**config.mk**
```make
export PLATFORM = asap7
export DESIGN_NAME = decoder_seq
export DESIGN_NICKNAME = d
export VERILOG_FILES = /design/src/rtl/decoder_seq.sv
export SDC_FILE = /design/constraint.sdc
export NUM_CORES = 1
export LEC_CHECK = 0
export BUFFER_PORTS_ARGS = -buffer_cell BUFx4_ASAP7_75t_R
export CAP_MARGIN = 30
export CORE_UTILIZATION = 35
export CORNER = WC
export DETAILED_ROUTE_END_ITERATION = 16
export SLEW_MARGIN = 20
export SYNTH_ARGS = -nofsm -noshare
export SYNTH_HDL_FRONTEND = slang
export SYNTH_SLANG_ARGS = --single-unit
```
**constraint.sdc**
```tcl
# times in ps, capacitances in fF
create_clock -name clk_i -period 460 [get_ports clk_i]
set_input_delay 92 -clock clk_i [delete_from_list [all_inputs] [get_ports clk_i]]
set_output_delay 92 -clock clk_i [all_outputs]
set_load 2 [all_outputs]
```
**src/rtl/decoder_seq.sv**
```systemverilog
// Registered binary-to-one-hot decoder with a dwell timer and optional scan-through-all-lines mode.
// Define DECODER_SEQ_SCAN_EN to build scan mode; otherwise every command runs in single mode.
module decoder_seq #(
    parameter int unsigned SEL_W = 3,
    parameter int unsigned LEN_W = 8
) (
    input  logic                  clk_i,
    input  logic                  rst_ni,
    input  logic                  in_valid_i,
    output logic                  in_ready_o,
    input  logic [SEL_W-1:0]      in_sel_i,
    input  logic [LEN_W-1:0]      in_len_i,
    input  logic                  in_mode_i,
    input  logic                  abort_i,
    output logic [2**SEL_W-1:0]   out_onehot_o,
    output logic                  out_valid_o,
    output logic                  busy_o,
    output logic                  done_o
);

    localparam int unsigned OUT_W = 2**SEL_W;

    typedef enum logic [0:0] {StIdle, StDrive} state_e;

    state_e           state_q, state_d;
    logic [SEL_W-1:0] idx_q, idx_d;
    logic [LEN_W-1:0] reload_q, reload_d;
    logic [LEN_W-1:0] dwell_q, dwell_d;
    logic [OUT_W-1:0] onehot_q, onehot_d;
    logic [LEN_W-1:0] len_m1;
    logic             last_step;
    logic             done;

`ifdef DECODER_SEQ_SCAN_EN
    localparam logic [SEL_W:0] StepLast = (SEL_W+1)'(OUT_W - 1);

    logic             mode_q, mode_d;
    logic [SEL_W:0]   step_q, step_d;

    assign last_step = ~mode_q | (step_q == StepLast);
`else
    logic unused_mode;

    assign unused_mode = in_mode_i;
    assign last_step   = 1'b1;
`endif

    // A zero length behaves as a one-cycle dwell.
    assign len_m1 = (in_len_i == '0) ? '0 : in_len_i - LEN_W'(1);

    always_comb begin
        state_d  = state_q;
        idx_d    = idx_q;
        reload_d = reload_q;
        dwell_d  = dwell_q;
        done     = 1'b0;
`ifdef DECODER_SEQ_SCAN_EN
        mode_d   = mode_q;
        step_d   = step_q;
`endif
        case (state_q)
            StIdle: begin
                if (in_valid_i && !abort_i) begin
                    state_d  = StDrive;
                    idx_d    = in_sel_i;
                    reload_d = len_m1;
                    dwell_d  = len_m1;
`ifdef DECODER_SEQ_SCAN_EN
                    mode_d   = in_mode_i;
                    step_d   = '0;
`endif
                end
            end
            StDrive: begin
                if (abort_i) begin
                    state_d = StIdle;
                end else if (dwell_q != '0) begin
                    dwell_d = dwell_q - LEN_W'(1);
                end else if (last_step) begin
                    done    = 1'b1;
                    state_d = StIdle;
                end else begin
                    // Index width equals log2(OUT_W), so the add wraps naturally.
                    idx_d   = idx_q + SEL_W'(1);
                    dwell_d = reload_q;
`ifdef DECODER_SEQ_SCAN_EN
                    step_d  = step_q + (SEL_W+1)'(1);
`endif
                end
            end
            default: state_d = StIdle;
        endcase

        onehot_d = (state_d == StDrive) ? (OUT_W'(1) << idx_d) : '0;
    end

    always_ff @(posedge clk_i or negedge rst_ni) begin
        if (!rst_ni) begin
            state_q  <= StIdle;
            idx_q    <= '0;
            reload_q <= '0;
            dwell_q  <= '0;
            onehot_q <= '0;
`ifdef DECODER_SEQ_SCAN_EN
            mode_q   <= 1'b0;
            step_q   <= '0;
`endif
        end else begin
            state_q  <= state_d;
            idx_q    <= idx_d;
            reload_q <= reload_d;
            dwell_q  <= dwell_d;
            onehot_q <= onehot_d;
`ifdef DECODER_SEQ_SCAN_EN
            mode_q   <= mode_d;
            step_q   <= step_d;
`endif
        end
    end

    assign in_ready_o   = (state_q == StIdle) & ~abort_i;
    assign out_onehot_o = onehot_q;
    assign out_valid_o  = (state_q == StDrive);
    assign busy_o       = (state_q == StDrive);
    assign done_o       = done;

endmodule

```
==> results_dict.tcl, run 1 <==
set metrics [dict create \
    worstPathMaxFanout 2 \
    cts_tree "done" \
    syn_inst 117 \
    p_int_uw 66.0 \
    drt_iter0_drc 25 \
    cts.sink_count 20 \
    wl_per_cell_um 1.34 \
    overflow 0 \
    synth.avg_cell_area_um2 0.142 \
    synth_cell_types 26 \
    antenna_cells_inserted 0 \
    vias 1232 \
    worst_slew_pin_slew_ps 99.5 \
    seqPwrFrac 0.425 \
    pre_cts_slack_ps 29.6 \
    r2r_slack_ps 25 \
    fin_crit_sh 0.968 \
    cts-buffers-inserted 3 \
    coreArea_um2 46.3 \
    grt_usage 0.0497 \
    grt_max_degree 26 \
    clock_latency_ps 68 \
    die_h_um 8.90 \
    drv_cap 0 \
    hold_path.class "input pin to async pin" \
    drc 0 \
    synth_area_leaders "DFFASRHQNx1 (45%), AND4x1 (5.5%), AO21x1 (5.2%), INVx1 (5.0%), OAI21x1 (4.9%)" \
    cts.path.max_buffers 2 \
    clock_skew_ps 6.92 \
    synth_flop_cell "DFFASRHQNx1" \
    cp.required_ps 368 \
    start_util 0.360 \
    yosysTopAreaCell "DFFASRHQNx1" \
    ir_worst_vdd_v 0.00118 \
    p_leak_uw 0.221 \
    syn_to_final_growth_pct 34.2 \
    drtPass1Iterations 2 \
    fin_ws_ps 14.8 \
    gp_congestion 0.476 \
    grt_pass1_vias 1216 \
    fmax_ghz 2.25 \
    switchingPower_uw 33.5 \
    status "completed" \
    setup_viol 0 \
    crit_path_start "dwell_q[3]$_DFFE_PN0P_" \
    synth_common_cells "DFFASRHQNx1 (20), INVx1 (19), AO21x1 (10)" \
    dieArea_um2 79.2 \
    drive_gt1_frac 0.316 \
    r2r-end "dwell_q[0]$_DFFE_PN0P_" \
    wl_m4_um 28 \
    ctsHoldBuffers 0 \
    dp.final_hpwl_um 233 \
    cts_resized 0 \
    cp.arrival_ps 353 \
    p_sw_frac 0.336 \
    netlist.area_leader.share 0.455 \
    synth-seq-cells 20 \
    root_buffer "BUFx2" \
    h-tree-depth 1 \
    combPwrFrac 0.346 \
    io-pin-count 28 \
    drt-vias-per-instance 5.57 \
    synth_area_um2 16.7 \
    rsz0062_at_grt "false" \
    ff_latch_area_um2 7.58 \
    timing.rr.start "dwell_q[4]$_DFFE_PN0P_" \
    wl_m3_um 150 \
    multi_input_area_um2 7.71 \
    yosysMostFrequentCell "DFFASRHQNx1" \
    die_w_um 8.90 \
    pwr_density_cell_nw_per_um2 4460 \
    final-hold-violation-count 0 \
    drv_slew 0 \
    io_buffers 26 \
    wl_m2_um 106 \
    nets 188 \
    drt_wl_total_um 296 \
    worst_slew_margin_rel 0.689 \
    rr_worst_depth 7 \
    clk_pin_slew_ps 53 \
    ys_seq_area_frac 0.455 \
    endpoint_kind "output port" \
    yosys_warnings 1 \
    start_kind "register" \
    fin_crit_ps 445 \
    critPathKind "register to output port" \
    drtAntennaViolNets 0 \
    rows 25 \
    pwr-share-clk 0.229 \
    ys_async_sr_fraction 1.00 \
    n_fill_cell 257 \
    grt_pass1_wl_um 502 \
    fin_tns_setup_ps 0 \
]
[metal layers]
metal	GRT usage	share of wire
M7	0	0
M6	0	0
M5	0.0233	0.037
M4	0.0206	0.095
M3	0.105	0.51
M2	0.0928	0.36
[flip-flops by register name, summed over array words and instances, names as in the netlist]
| signal | count |
|---|---|
| busy_o | 1 |
| out_onehot_o | 8 |
| idx_q | 3 |
| dwell_q | 8 |
[cell type report]
| type | instances | share of cell area |
|---|---|---|
| clock buffer | 4 | 0.0176 |
| inverter | 20 | 0.0398 |
| tap | 50 | 0.0652 |
| multi-input combinational | 71 | 0.345 |
| timing repair buffer | 36 | 0.154 |
| sequential | 20 | 0.339 |
| tie | 20 | 0.0391 |
[repair_timing]
action,4_1_cts,5_1_grt
pin swaps,2,2
hold endpoints to repair,0,0
cloned,0,0
setup buffers,1,2
setup endpoints to repair,1,1
[layout by cell type (no fill, tap or decap), drive strengths merged]
cell type / count
AND2: 3
AND3: 5
AND4: 9
AND5: 2
AO21: 10
AO22: 2
AO221: 1
AO32: 1
AOI21: 4
AOI211: 1
BUF: 40
DFFASRHQN: 20
INV: 20
NAND2: 3
NOR2: 5
OA21: 2
OA211: 2
OAI21: 7
OR2: 1
OR3: 6
OR4: 3
OR5: 1
TIEHI: 20
XNOR2: 3
[worst max-delay path, stage by stage (launching register included)]
cell,delay [ps]
DFFASRHQNx1,101
AND5x2,69
AND5x2,51
AND2x2,30
BUFx4,35
[cell families after synthesis]
group           count (synthesis)  synth area share
xor+xnor                        3            0.0289
flops                          20             0.455
simple gates                   38             0.236
other cells                     1           0.00262
compound gates                 30             0.198
buf+inv                        25            0.0796
[worst max-delay path by stage]
stage	endpoint	slack (ps)	cells after the start
after floorplan	dwell_q[0]$_DFFE_PN0P_	2	6
after global placement	dwell_q[0]$_DFFE_PN0P_	31	6
after detailed placement	dwell_q[0]$_DFFE_PN0P_	30	6
after CTS	done_o	0.6	4
after global routing	done_o	1	4
final	done_o	15	4
[through the flow]
step / util / hold slack, ps / instances / power [µW] / instance area (µm²)
floorplan: - / 63.8 / 136 / 66.3 / 17.5
global placement: 0.470 / 84.6 / 214 / 77.0 / 21.8
detailed placement: 0.470 / 87.0 / 214 / 77.6 / 21.8
CTS: 0.480 / 22.9 / 219 / 100 / 22.2
global route: 0.483 / 19.3 / 221 / 104 / 22.4
finish: 0.483 / 22.5 / 221 / 99.6 / 22.4
[power by group through the flow]
stage	logic (µW)	registers, µW	clock network [µW]
finish	34.5	42.3	22.8
global route	36.3	42.8	24.5
CTS	34.5	42.4	23.2
detailed placement	34.2	43.4	0
global placement	33.7	43.3	0
floorplan	21.7	44.6	0
No activity file was read; power rests on OpenSTA's default activity.
==> run 2, diff against run 1 <==
- clock period: 460 -> 550 ps (I/O delays scaled with it)
==> results_dict.tcl, run 2 (synthesis gave the netlist of run 1 again) <==
set metrics [dict create \
    grt_max_degree 26 \
    p_int_uw 53.5 \
    dieArea_um2 79.2 \
    cts-buffers-inserted 3 \
    endpoint_kind "output port" \
    critical_path.max_stage_delay_ps 116 \
    drc 0 \
    cp.arrival_ps 405 \
    dp.final_hpwl_um 237 \
    root_buffer "BUFx2" \
    ctsHoldBuffers 0 \
    clk_pin_slew_ps 55 \
    holdWs_ps 41.0 \
    pwr_density_cell_nw_per_um2 3740 \
    crit_buf_inv 1 \
    drv_cap 0 \
    vias 1202 \
    ir_worst_vdd_v 0.000806 \
    layout_commonest_cell "BUFx4" \
    fmax_ghz 1.94 \
    cts_setup_buffers 0 \
    status "completed" \
    wl_m3_um 157 \
    critPathTopFamily "simple AND/OR/NAND/NOR gates" \
    worst_slew_margin_rel 0.656 \
    fin_tns_setup_ps 0 \
    grt_pass1_wl_um 515 \
    fin_crit_sh 0.937 \
    cp.required_ps 440 \
    crit_chain "AND5x2 -> AND5x2 -> AND2x2 -> BUFx4" \
    drtPass1Iterations 2 \
    p_leak_uw 0.209 \
    hold_path.class "input pin to async pin" \
    drt_iter0_drc 28 \
    cpMaxStageDelayCell "DFFASRHQNx1" \
    critPathKind "register to output port" \
    overflow 0 \
    start_util 0.360 \
    cts_tree "done" \
    wl_m4_um 30 \
    io_buffers 26 \
    drtAntennaViolNets 0 \
    final-hold-violation-count 0 \
    clock_latency_ps 68 \
    gp_congestion 0.475 \
    syn_to_final_growth_pct 30.8 \
    clock_skew_ps 7.38 \
    antenna_cells_inserted 0 \
    crit_top_cell "AND5x2" \
    rows 25 \
    nets 181 \
    h-tree-depth 1 \
    drt_wl_total_um 302 \
    p_sw_frac 0.342 \
    switchingPower_uw 27.9 \
    worstPathMaxFanout 5 \
    die_w_um 8.90 \
    grt_usage 0.0512 \
    layout_common_cells "BUFx4 (26), DFFASRHQNx1 (20), TIEHIx1 (20)" \
    drive_gt1_frac 0.287 \
    fin_crit_ps 515 \
    seqPwrFrac 0.449 \
    die_h_um 8.90 \
    combPwrFrac 0.315 \
    cts_resized 0 \
    coreArea_um2 46.3 \
    wl_per_cell_um 1.41 \
    drt-vias-per-instance 5.62 \
    pwr-share-clk 0.236 \
    grt_pass1_vias 1221 \
    setup_viol 0 \
    cts.path.max_buffers 2 \
    top_layer_used "M5" \
    cts.sink_count 20 \
    io-pin-count 28 \
    rsz0062_at_grt "false" \
    drv_slew 0 \
    start_kind "register" \
    wl_m2_um 105 \
    worst_slew_pin_slew_ps 110 \
]
## run 2: per-layer routing
layer / vias to the layer above / GRT usage
M3: 53 / 0.108
M4: 6 / 0.0185
M6: 0 / 0
M1: 481 / -
M5: 0 / 0.0221
M7: - / 0
M2: 662 / 0.101
## run 2: power groups by stage
| stage | Sequential, µW | Combinational [µW] | Clock, µW |
|---|---|---|---|
| floorplan | 37.3 | 18.2 | 0 |
| global placement | 37.3 | 25.3 | 0 |
| detailed placement | 37.5 | 25.7 | 0 |
| CTS | 36.7 | 25.8 | 19.5 |
| global route | 37.1 | 27.1 | 20.4 |
| finish | 36.7 | 25.7 | 19.3 |
## run 2: layout make-up
class                   count  area [µm²]
clock buffers               4       0.394
flip-flops and latches     20        7.58
repair buffers             29        2.89
inverters                  20       0.889
fillers                   264        24.5
tie cells                  20       0.875
multi-input cells          71        7.71
well taps                  50        1.46
## run 2: stage by stage
step / cells / cell area, µm² / util / total power [µW] / worst slack, ps
after global routing: 214 / 21.8 / 0.471 / 84.5 / 18.6
after CTS: 214 / 21.8 / 0.471 / 81.9 / 32.1
final: 214 / 21.8 / 0.471 / 81.6 / 34.6
after global placement: 210 / 21.4 / 0.462 / 62.6 / 81.6
after floorplan: 136 / 17.5 / - / 55.5 / 84.2
after detailed placement: 210 / 21.4 / 0.462 / 63.1 / 77.8
## run 2: final timing paths
check | start | end | slack [ps] | depth (start not counted)
worst max-delay path | dwell_q[3]$_DFFE_PN0P_ | done_o | 35 | 4
worst min-delay path | rst_ni | dwell_q[7]$_DFFE_PN0P_ | 41 | 1
worst max register to register | dwell_q[3]$_DFFE_PN0P_ | dwell_q[0]$_DFFE_PN0P_ | 67 | 6
worst min register to register | dwell_q[7]$_DFFE_PN0P_ | dwell_q[7]$_DFFE_PN0P_ | 86 | 1
max in group asynchronous | rst_ni | out_onehot_o[7]$_DFF_PN0_ | 479 | 1
min in group clk_i | dwell_q[7]$_DFFE_PN0P_ | dwell_q[7]$_DFFE_PN0P_ | 86 | 1
## run 2: worst register-to-register path: cells and delay by family (launching register included)
kind	cells	stage delay, ps
buf+inv	1	64
compound gates	3	124
simple gates	2	151
flops	1	116
